--- config.mk ---
export PLATFORM = asap7
export DESIGN_NAME = seq_gen_sr
export DESIGN_NICKNAME = d
export VERILOG_FILES = /design/src/rtl/seq_pkg.sv /design/src/rtl/seq_piso.sv /design/src/rtl/seq_gen_sr.sv
export SDC_FILE = /design/constraint.sdc
export NUM_CORES = 1
export LEC_CHECK = 0
export ABC_AREA = 1
export BUFFER_PORTS_ARGS = -buffer_cell BUFx2_ASAP7_75t_R
export CORE_MARGIN = 1
export CORE_UTILIZATION = 40
export CORNER = WC
export CTS_CLUSTER_DIAMETER = 8
export DETAILED_ROUTE_END_ITERATION = 8
export SYNTH_ARGS = -nofsm -noshare
export SYNTH_HDL_FRONTEND = slang
export SYNTH_SLANG_ARGS = --single-unit
--- constraint.sdc ---
# times in ps, capacitances in fF
create_clock -name clk -period 860 [get_ports clk]
set_input_delay 43 -clock clk [delete_from_list [all_inputs] [get_ports clk]]
set_output_delay 43 -clock clk [all_outputs]
set_load 5 [all_outputs]
--- src/rtl/seq_pkg.sv ---
// Shared constants for the serial sequence generator and its detector.
// Both ends import this so the pattern and width always agree.
package seq_pkg;

    localparam int SEQ_LEN_DEF = 7;
    localparam logic [SEQ_LEN_DEF-1:0] SEQ_PATTERN_DEF = 7'b1011010;

    typedef enum logic [1:0] {
        ST_IDLE  = 2'd0,
        ST_SHIFT = 2'd1,
        ST_GAP   = 2'd2
    } state_e;

endpackage

--- src/rtl/seq_piso.sv ---
// Parallel-load, MSB-first shift register with clear/load/shift controls.
// Clear has priority over load, load over shift.
module seq_piso #(
    parameter int W = 7
) (
    input  logic         clk,
    input  logic         rst_n,
    input  logic         i_clr,
    input  logic         i_load,
    input  logic         i_shift,
    input  logic [W-1:0] i_d,
    output logic         o_msb
);

    logic [W-1:0] r_sr;

    always_ff @(posedge clk or negedge rst_n) begin
        if (!rst_n) begin
            r_sr <= '0;
        end else if (i_clr) begin
            r_sr <= '0;
        end else if (i_load) begin
            r_sr <= i_d;
        end else if (i_shift) begin
            r_sr <= {r_sr[W-2:0], 1'b0};
        end
    end

    assign o_msb = r_sr[W-1];

endmodule

--- src/rtl/seq_gen_sr.sv ---
// Serial pattern transmitter: sends a latched pattern MSB-first, with
// repetitions and an optional idle gap between frames.
module seq_gen_sr
    import seq_pkg::*;
#(
    parameter int                 SEQ_LEN     = SEQ_LEN_DEF,
    parameter logic [SEQ_LEN-1:0] SEQ_DEFAULT = SEQ_LEN'(SEQ_PATTERN_DEF),
    parameter int                 GAP_CYCLES  = 0,
    parameter logic               IDLE_BIT    = 1'b0
) (
    input  logic               clk,
    input  logic               rst_n,
    input  logic               start,
    input  logic               use_default,
    input  logic [SEQ_LEN-1:0] pattern_in,
    input  logic [3:0]         reps,
    input  logic               abort,
    output logic               ready,
    output logic               seq_out,
    output logic               seq_valid,
    output logic               frame_last,
    output logic               done
);

    localparam int IW = $clog2(SEQ_LEN);

    state_e             r_state, w_state;
    logic [IW-1:0]      r_idx, w_idx;
    logic [3:0]         r_frames, w_frames;
    logic [3:0]         r_gap, w_gap;
    logic [SEQ_LEN-1:0] r_pat, w_pat;
    logic               r_out, w_out;
    logic               r_valid, w_valid;
    logic               r_last, w_last;
    logic               r_done, w_done;
    logic               r_ready;

    logic               w_load, w_shift, w_clr;
    logic [SEQ_LEN-1:0] w_ld_val;
    logic [SEQ_LEN-1:0] w_sel_pat;
    logic               w_piso_msb;

    // The PISO holds the bits still to come; the bit on the wire is in r_out.
    seq_piso #(
        .W (SEQ_LEN)
    ) u_piso (
        .clk     (clk),
        .rst_n   (rst_n),
        .i_clr   (w_clr),
        .i_load  (w_load),
        .i_shift (w_shift),
        .i_d     (w_ld_val),
        .o_msb   (w_piso_msb)
    );

    assign w_sel_pat = use_default ? SEQ_DEFAULT : pattern_in;

    always_comb begin
        w_state  = r_state;
        w_idx    = r_idx;
        w_frames = r_frames;
        w_gap    = r_gap;
        w_pat    = r_pat;
        w_out    = IDLE_BIT;
        w_valid  = 1'b0;
        w_last   = 1'b0;
        w_done   = 1'b0;
        w_load   = 1'b0;
        w_shift  = 1'b0;
        w_clr    = 1'b0;
        w_ld_val = {r_pat[SEQ_LEN-2:0], 1'b0};

        unique case (r_state)
            ST_IDLE: begin
                if (start && !abort) begin
                    w_state  = ST_SHIFT;
                    w_pat    = w_sel_pat;
                    w_frames = reps;
                    w_idx    = IW'(SEQ_LEN-1);
                    w_load   = 1'b1;
                    w_ld_val = {w_sel_pat[SEQ_LEN-2:0], 1'b0};
                    w_out    = w_sel_pat[SEQ_LEN-1];
                    w_valid  = 1'b1;
                end
            end
            ST_SHIFT: begin
                if (abort) begin
                    w_state  = ST_IDLE;
                    w_idx    = '0;
                    w_frames = '0;
                    w_gap    = '0;
                    w_clr    = 1'b1;
                end else if (r_idx != '0) begin
                    w_shift = 1'b1;
                    w_out   = w_piso_msb;
                    w_valid = 1'b1;
                    w_idx   = r_idx - 1'b1;
                    w_last  = (r_idx == IW'(1));
                    w_done  = w_last && (r_frames == '0);
                end else if (r_frames != '0) begin
                    w_frames = r_frames - 1'b1;
                    if (GAP_CYCLES != 0) begin
                        w_state = ST_GAP;
                        w_gap   = 4'(GAP_CYCLES-1);
                        w_clr   = 1'b1;
                    end else begin
                        // Abutting frames: reload with no bubble.
                        w_load  = 1'b1;
                        w_out   = r_pat[SEQ_LEN-1];
                        w_valid = 1'b1;
                        w_idx   = IW'(SEQ_LEN-1);
                    end
                end else begin
                    w_state = ST_IDLE;
                    w_clr   = 1'b1;
                end
            end
            ST_GAP: begin
                if (abort) begin
                    w_state  = ST_IDLE;
                    w_idx    = '0;
                    w_frames = '0;
                    w_gap    = '0;
                    w_clr    = 1'b1;
                end else if (r_gap == '0) begin
                    w_state = ST_SHIFT;
                    w_load  = 1'b1;
                    w_out   = r_pat[SEQ_LEN-1];
                    w_valid = 1'b1;
                    w_idx   = IW'(SEQ_LEN-1);
                end else begin
                    w_gap = r_gap - 1'b1;
                end
            end
            default: begin
                w_state = ST_IDLE;
                w_clr   = 1'b1;
            end
        endcase
    end

    always_ff @(posedge clk or negedge rst_n) begin
        if (!rst_n) begin
            r_state  <= ST_IDLE;
            r_idx    <= '0;
            r_frames <= '0;
            r_gap    <= '0;
            r_pat    <= '0;
            r_out    <= IDLE_BIT;
            r_valid  <= 1'b0;
            r_last   <= 1'b0;
            r_done   <= 1'b0;
            r_ready  <= 1'b1;
        end else begin
            r_state  <= w_state;
            r_idx    <= w_idx;
            r_frames <= w_frames;
            r_gap    <= w_gap;
            r_pat    <= w_pat;
            r_out    <= w_out;
            r_valid  <= w_valid;
            r_last   <= w_last;
            r_done   <= w_done;
            r_ready  <= (w_state == ST_IDLE);
        end
    end

    assign ready      = r_ready;
    assign seq_out    = r_out;
    assign seq_valid  = r_valid;
    assign frame_last = r_last;
    assign done       = r_done;

endmodule

Yosys cells after proc, flatten, opt, wreduce, memory -nomap -nowiden

Index checks and enable logic that the tools add are counted.

Register bits: 32
Output and inout port bits: 5

$add $sub $neg: 3
Equality and inequality tests: 11
Multiplexer cells: 60
Reductions and logical operators: 16

Operator list:

| kind                                                                  | number |
|---|---|
| 7-bit 2-to-1 mux                                                      | 6 |
| 4-bit 2-to-1 mux                                                      | 7 |
| 1-bit 2-to-1 mux                                                      | 27 |
| 3-bit 2-to-1 mux                                                      | 6 |
| 2-bit 2-to-1 mux                                                      | 6 |
| 3-bit != test, second input constant                                  | 4 |
| 1-bit case mux with 3 select lines                                    | 4 |
| 4-bit case mux with 3 select lines                                    | 1 |
| 3-bit case mux with 3 select lines                                    | 1 |
| 3-bit nonzero test                                                    | 3 |
| 4-bit logical NOT                                                     | 2 |
| 4-bit case mux with 2 select lines                                    | 1 |
| 4-bit by 1-bit subtractor with 4-bit output, second input constant    | 2 |
| 2-bit != test, second input constant                                  | 3 |
| 2-bit case mux with 3 select lines                                    | 1 |
| 5-bit AND reduction                                                   | 1 |
| 2-bit logical NOT                                                     | 2 |
| 4-bit != test, second input constant                                  | 1 |
| 4-bit AND reduction                                                   | 1 |
| 4-bit nonzero test                                                    | 1 |
| 3-bit by 1-bit equality test with 1-bit output, second input constant | 1 |
| 3-bit AND reduction                                                   | 1 |
| 3-bit by 1-bit subtractor with 3-bit output, second input constant    | 1 |
| 2-bit by 1-bit equality test with 1-bit output, second input constant | 1 |
| other kinds (5)                                                       | 6 |

Longest topological paths before layout

Gate-level depths: netlist of the first run.

Depth after elaboration: 7
Mapped depth: 10

By module

From an unflattened synthesis of the first run, not the netlist that was laid out.

Cell total of the unflattened synthesis: 208
Area total of the unflattened synthesis: 29.277 sq um

Modules (own cells, without submodules):

| module     | times used | cells each | area each (sq um) |
|---|---|---|---|
| seq_gen_sr | 1          | 156        | 22.030 |
| seq_piso   | 1          | 52         | 7.246 |

Worst setup path after synthesis of the first run

OpenSTA, ideal clock, no wires.

Kind: register to register
Start: reg r_state[1]
End: reg u_piso.r_sr[2]
Data arrival time: 375.6 ps
Setup slack: 447.8 ps
Cell stages (with the launch flop): 9
Path buffers: 1
Cells stage by stage: DFFASRHQNx1 > BUFx12f > INVx3 > NAND3x2 > OAI21x1 > NOR2x2 > NOR2x1 > NOR2x1 > NOR2x2

Longest elaborated chain between the ends: 4

Ends and longest elaborated chain:

| what                                                                   | line              | source |
|---|---|---|
| from (decl)                                                            | seq_gen_sr.sv:27  | `state_e r_state, w_state;` |
| from (signal assigned)                                                 | seq_gen_sr.sv:155 | `r_state <= w_state;` |
| 2-bit equality test, or another cell as far along                      | seq_gen_sr.sv:73  | `unique case (r_state)` |
| 1-bit case mux with 3 select lines or 7-bit 2-to-1 mux (tied branches) | seq_gen_sr.sv:73  |  |
| 7-bit 2-to-1 mux                                                       | seq_piso.sv:22    | `end else if (i_load) begin` |
| 7-bit 2-to-1 mux                                                       | seq_piso.sv:20    | `end else if (i_clr) begin` |
| to (signal assigned)                                                   | seq_piso.sv:23    | `r_sr <= i_d;` |
| to (signal assigned)                                                   | seq_piso.sv:25    | `r_sr <= {r_sr[W-2:0], 1'b0};` |
| to (decl)                                                              | seq_piso.sv:15    | `logic [W-1:0] r_sr;` |

Several ways; a longest one is shown, not always the timed one.
A chain may end at the register's enable or synchronous reset.

Worst setup path after layout of the first run

Start: reg r_state[1]
End: reg u_piso.r_sr[4]

Same word-level chain as after synthesis.

==> impl_metrics.json, run 1 <==
{
  "maxCapViolations": 0,
  "drcViolationCount": 0,
  "worstSetupPathType": "flop to flop",
  "postCtsResizedCells": 0,
  "die_x_um": 10.6,
  "cts_buffers": 5,
  "dp_hpwl_um": 385,
  "cp.required_ps": 928,
  "via_per_inst": 5.54,
  "drv_slew": 0,
  "synth.avg_cell_area_um2": 0.145,
  "dieArea_um2": 112,
  "routedWlPerCell_um": 1.49,
  "period_share_pct": 60.6,
  "synthDistinctLibCells": 30,
  "synth-main-ff-cell": "DFFASRHQNx1",
  "clk_pin_slew_ps": 46,
  "crit_path_max_incr_delay_ps": 158,
  "ys_ff_latch": 30,
  "wl_m2_um": 203,
  "synth_compound_area_share_pct": 16.5,
  "grt_max_degree": 15,
  "fin_cells": 324,
  "status": "complete, no violations",
  "setup_viol": 0,
  "min-delay-path-class": "primary input to asynchronous set/reset pin",
  "worstSkewPairLatency_ps": 74,
  "path_max_fanout": 13,
  "drive_above_1_share_pct": 28.2,
  "power_density_mw_per_mm2": 4520,
  "p_leak_nw": 308,
  "crit_path_start_kind": "flop",
  "slew_headroom_pct": 51.1,
  "arrival_ps": 590,
  "wl_m4_um": 25,
  "pin_count": 21,
  "place_inst": 310,
  "clock-sinks": 30,
  "antenna_left": 0,
  "ir_drop_mv": 0.869,
  "grt_use_total_pct": 5.85,
  "num_antenna_cells": 0,
  "syn2layout_area_growth_pct": 17.8,
  "vias": 1795,
  "start_util_pct": 41.1,
  "grt_setup_unrepaired": "no",
  "synth_comb_area_leader": "simple AND/OR/NAND/NOR gates",
  "layout.nets": 277,
  "placeableCoreArea_um2": 71.4,
  "overflow": 0,
  "gp_congestion": 0.525,
  "synthXorXnorAreaFrac_pct": 2.73,
  "worstSetupEndpointType": "flop",
  "worstMarginPinSlew_ps": 157,
  "wl_um": 484,
  "n_fill_cell": 396,
  "slowest_stage": "DFFASRHQNx1",
  "period_needed_ps": 521,
  "syn-instance-count": 203,
  "clockBufferDepth": 2,
  "finalPower_w": 0.000156,
  "first_pass_iters": 3,
  "synth_warnings": 1,
  "fmax_mhz": 1920,
  "cts_tree": "done",
  "hold_violations": 0,
  "row_count": 31,
  "netlist_area_um2": 29.4,
  "drtIter0Drc": 47,
  "synthArstFlopShare_pct": 100,
  "yosysSeqAreaShare_pct": 38.7,
  "cts.htree.levels": 2,
  "dr_wl_m3_um": 242,
  "grt_pass1_vias": 1700,
  "yosys.area_share.simple_pct": 34.1,
  "grt_pass1_wl_um": 809,
  "die_h_um": 10.6,
  "crit_chain": "NAND2x2, INVx3, NAND2x2, OAI21x1, NOR2x2, NOR2x1, NOR2x1, NOR2x2",
  "cts_root_buffer": "BUFx2",
  "port_buffers": 20,
  "cts_setup_buffers": 0,
  "synth_fa_ha_area_share_pct": 0,
  "worst_clock_skew_ps": 7.06,
  "tns_ps": 0
}
[what timing repair did]
action | in CTS | in global routing
setup endpoints to repair | 0 | 0
hold buffers | 6 | 0
hold endpoints to repair | 19 | 0
[cell families (layout without fill, tap and decap cells)]
kind of cell	count (synthesis)	in the layout
xor+xnor	5	5
other cells	1	30
compound gates	43	43
flops	30	30
simple gates	85	85
buf+inv	39	69
[power by group]
| part | leakage (nW) | switching, W | internal [W] |
|---|---|---|---|
| combinational | 229 | 0.0000482 | 0.0000307 |
| sequential | 66.4 | 0.0000105 | 0.0000432 |
| clock | 13.2 | 0.0000110 | 0.0000123 |
| total | 308 | 0.0000696 | 0.0000863 |
[per-layer routing]
layer | vias to the layer above | share of wire, % | GRT usage [%]
M5 | 0 | 2.5 | 1.79
M3 | 48 | 50 | 11.5
M7 | - | 0 | 0
M6 | 0 | 0 | 0
M2 | 1018 | 42 | 13.1
M1 | 716 | - | -
M4 | 13 | 5.2 | 2.08
[synthesized netlist by cell type, types with 2 or more instances]
library cell | n | area (µm²)
DFFASRHQNx1 | 30 | 11.4
AO21x1 | 9 | 0.787
NOR3x2 | 2 | 0.583
NAND3x1 | 3 | 0.481
AOI21x1 | 8 | 0.933
AOI22x1 | 4 | 0.583
AND3x1 | 2 | 0.175
NAND2x2 | 4 | 0.583
OR3x1 | 2 | 0.175
AND2x2 | 7 | 0.612
OAI21x1 | 20 | 2.33
NOR3x1 | 5 | 0.802
INVx1 | 29 | 1.27
BUFx2 | 2 | 0.146
XNOR2x2 | 2 | 0.321
NAND3x2 | 4 | 1.17
NOR2x2 | 9 | 1.31
INVx3 | 4 | 0.292
NOR2x1 | 26 | 2.27
XOR2x2 | 3 | 0.481
NAND2x1 | 19 | 1.66
[worst max-delay path: cells and delay by family (launching register included)]
family / cells / cell delay (ps)
and+or+nand+nor: 6 / 250
AOI/OAI and AO/OA: 1 / 82
DFF: 1 / 158
buffers and inverters: 1 / 21
[sequential cells by signal, summed over array words and instances (netlist names)]
register / flops
r_pat: 7
u_piso.r_sr: 6
r_frames: 4
r_gap: 4
r_idx: 3
r_state: 2
done: 1
frame_last: 1
ready: 1
seq_out: 1
[path summary, 6_finish.rpt]
| kind | start | end | slack (ps) | cells past startpoint |
|---|---|---|---|---|
| max in group asynchronous | rst_n | ready$_DFF_PN1_ | 704 | 4 |
| min reg2reg | r_gap[3]$_DFFE_PN0P_ | r_gap[3]$_DFFE_PN0P_ | 82 | 1 |
| max | r_state[1]$_DFF_PN0_ | u_piso.r_sr[4]$_DFFE_PN0P_ | 339 | 8 |
| min | rst_n | r_pat[2]$_DFFE_PN0P_ | 12 | 3 |
| max reg2reg | r_state[1]$_DFF_PN0_ | u_piso.r_sr[4]$_DFFE_PN0P_ | 339 | 8 |
| min in group clk | reps[1] | r_frames[1]$_DFFE_PN0P_ | 14 | 4 |
[per-stage QoR]
step                utilization, %  setup WS, ps  hold WS [ps]  instance area (µm²)
floorplan                        -           448         0.158                 30.6
global placement              46.7           351          67.7                 33.3
detailed placement            46.7           345          70.3                 33.3
CTS                           48.4           338          9.76                 34.6
global route                  48.4           317          7.71                 34.6
finish                        48.4           339          12.0                 34.6
[cells in the final DEF (no fill, tap or decap)]
cell type / n
XOR2x2: 3
DFFASRHQNx1: 30
INVx1: 29
OR3x1: 2
NAND2x1: 19
AOI22x1: 4
NOR2x1: 26
AND2x2: 7
NAND3x1: 3
OA21x2: 1
OAI21x1: 20
NOR3x2: 2
NAND3x2: 4
NAND2x2: 4
INVx3: 4
OA211x2: 1
BUFx10: 1
NOR3x1: 5
AND4x1: 1
AO21x1: 9
NOR2x2: 9
OR2x2: 1
XNOR2x2: 2
AND3x1: 2
TIEHIx1: 30
BUFx2: 33
AOI21x1: 8
BUFx8: 1
INVx2: 1
[final cells by class]
class	count	area [µm²]	share of cell area [%]
clock buffers	8	0.816	2.36
inverters	34	1.62	4.68
multi-input cells	133	15.7	45.3
flip-flops and latches	30	11.4	32.9
well taps	62	1.81	5.23
tie cells	30	1.31	3.80
repair buffers	27	1.97	5.69
Note: power is estimated with default switching activity, not from simulation.
==> run 2, diff against run 1 <==
clock period = 470 ps   (was 860 ps; I/O delays follow)
==> run 2 against run 1 <==
Against the previous run: sequential share of layout area shrank 0.51 points; register-to-register slack got worse by 310 ps; global-route usage rose by 0.13 points; combinational power rose by 93%; cell count increased by 2.8%; worst hold slack worse by 11 ps; fmax is 17% higher; clock-buffer cell count down 2; sequential power is 75% higher; non-clock buffer count grew 11; critical path depth rose by 1.
==> impl_metrics.json, run 2 (same netlist as run 1, synthesis figures left out) <==
{
  "status": "complete, no violations",
  "cp.required_ps": 516,
  "design_area_um2": 35.1,
  "top_regs": "r_pat (7), u_piso.r_sr (6)",
  "gp_congestion": 0.523,
  "cts.htree.levels": 2,
  "wl_um": 481,
  "dp_hpwl_um": 387,
  "fmax_mhz": 2250,
  "grt_pass1_wl_um": 835,
  "clk_pin_slew_ps": 43,
  "vias": 1794,
  "drive_above_1_share_pct": 30.6,
  "routedWlPerCell_um": 1.44,
  "period_share_pct": 94.6,
  "clockBufferDepth": 2,
  "drv_slew": 0,
  "worstSetupPathType": "flop to flop",
  "drcViolationCount": 0,
  "worstSkewPairLatency_ps": 74,
  "grt_setup_unrepaired": "no",
  "worstSetupEndpointType": "flop",
  "via_per_inst": 5.39,
  "port_buffers": 20,
  "setup_viol": 0,
  "overflow": 0,
  "dr_wl_m3_um": 236,
  "die_h_um": 10.6,
  "pin_count": 21,
  "ir_drop_mv": 1.50,
  "hold_buffers": 8,
  "die_x_um": 10.6,
  "arrival_ps": 491,
  "n_fill_cell": 397,
  "path_max_fanout": 9,
  "row_count": 31,
  "r2r_end": "r_frames[3]$_DFFE_PN0P_",
  "utilization_pct": 49.2,
  "r2r_slack_ps": 25,
  "cts_setup_buffers": 0,
  "num_antenna_cells": 0,
  "postCtsResizedCells": 0,
  "worst_clock_skew_ps": 7.85,
  "grt_pass1_vias": 1804,
  "crit_path_start_kind": "flop",
  "wl_m4_um": 29,
  "layout.nets": 288,
  "cts_buffers": 5,
  "r2r_start": "r_state[1]$_DFF_PN0_",
  "hold_violations": 0,
  "start_util_pct": 41.1,
  "grt_max_degree": 17,
  "tns_ps": 0,
  "slew_headroom_pct": 61.3,
  "period_needed_ps": 445,
  "placed_cell_area_um2": 33.9,
  "worstMarginPinSlew_ps": 124,
  "grt_use_total_pct": 5.98,
  "maxCapViolations": 0,
  "power_density_mw_per_mm2": 7970,
  "mostFrequentLayoutCell": "BUFx2",
  "clock-sinks": 30,
  "first_pass_iters": 2,
  "largest_register_ffs": 7,
  "min-delay-path-class": "primary input to asynchronous set/reset pin",
  "largest-register": "r_pat",
  "dieArea_um2": 112,
  "reg2reg_depth": 9,
  "drtIter0Drc": 38,
  "syn2layout_area_growth_pct": 19.6,
  "antenna_left": 0,
  "cts_root_buffer": "BUFx2",
  "p_leak_nw": 317,
  "placeableCoreArea_um2": 71.4,
  "final_cell_mix": "BUFx2 (42), DFFASRHQNx1 (30), TIEHIx1 (30), INVx1 (29), NOR2x1 (26)",
  "wl_m2_um": 200,
  "cts_tree": "done"
}
run 2: changes by cell type in the layout (fill, tap and decap cells not counted):
cell	previous run	this run
BUFx3	0	1
BUFx2	33	42
BUFx10	1	0
run 2: worst max-delay path: stages, from the launching register on:
cell	delay, ps
DFFASRHQNx1	105
BUFx2	61
INVx3	29
NOR3x2	40
NAND2x2	49
NAND2x1	45
NOR2x2	36
INVx2	20
NAND2x1	17
OAI21x1	12
run 2: layer usage:
| metal | share of wire (%) | track usage [%] | vias up |
|---|---|---|---|
| M1 | - | - | 736 |
| M2 | 42 | 13.4 | 980 |
| M3 | 49 | 11.7 | 63 |
| M4 | 6.0 | 2.23 | 15 |
| M5 | 2.9 | 1.86 | 0 |
| M6 | 0 | 0 | 0 |
| M7 | 0 | 0 | - |
run 2: how the worst max path moves through the flow:
| stage | start | slack, ps | to | cells after the start |
|---|---|---|---|---|
| floorplan | r_state[1]$_DFF_PN0_ | 58 | u_piso.r_sr[2]$_DFFE_PN0P_ | 8 |
| global placement | r_state[1]$_DFF_PN0_ | 33 | r_frames[3]$_DFFE_PN0P_ | 9 |
| CTS | r_state[1]$_DFF_PN0_ | 24 | r_frames[3]$_DFFE_PN0P_ | 9 |
| global route | r_state[1]$_DFF_PN0_ | 8 | r_frames[3]$_DFFE_PN0P_ | 9 |
| finish | r_state[1]$_DFF_PN0_ | 25 | r_frames[3]$_DFFE_PN0P_ | 9 |
| detailed placement | r_state[0]$_DFF_PN0_ | 27 | r_frames[3]$_DFFE_PN0P_ | 8 |
run 2: power breakdown:
part | internal [W] | leakage, nW | switching [W] | total [W]
clock | 0.0000141 | 8.02 | 0.0000187 | 0.0000328
combinational | 0.0000596 | 243 | 0.0000930 | 0.000153
sequential | 0.0000791 | 66.4 | 0.0000150 | 0.0000942
total | 0.000153 | 317 | 0.000127 | 0.000280
run 2: cell type report:
type                       instances  area, µm²  share of cell area, %
timing repair buffer              38       2.78                   7.93
tap                               62       1.81                   5.15
tie                               30       1.31                   3.74
multi-input combinational        133       15.7                   44.6
inverter                          34       1.62                   4.61
sequential                        30       11.4                   32.4
clock buffer                       6      0.539                   1.54
run 2: per-stage QoR:
step                setup WS (ps)  std cells  total power (W)  hold WS, ps
floorplan                    57.8        232         0.000229        -19.3
global placement             33.5        318         0.000248         46.3
detailed placement           26.8        318         0.000249         47.4
CTS                          24.1        332         0.000282        0.402
global route                 7.92        333         0.000293        0.483
finish                       25.3        333         0.000280        0.502
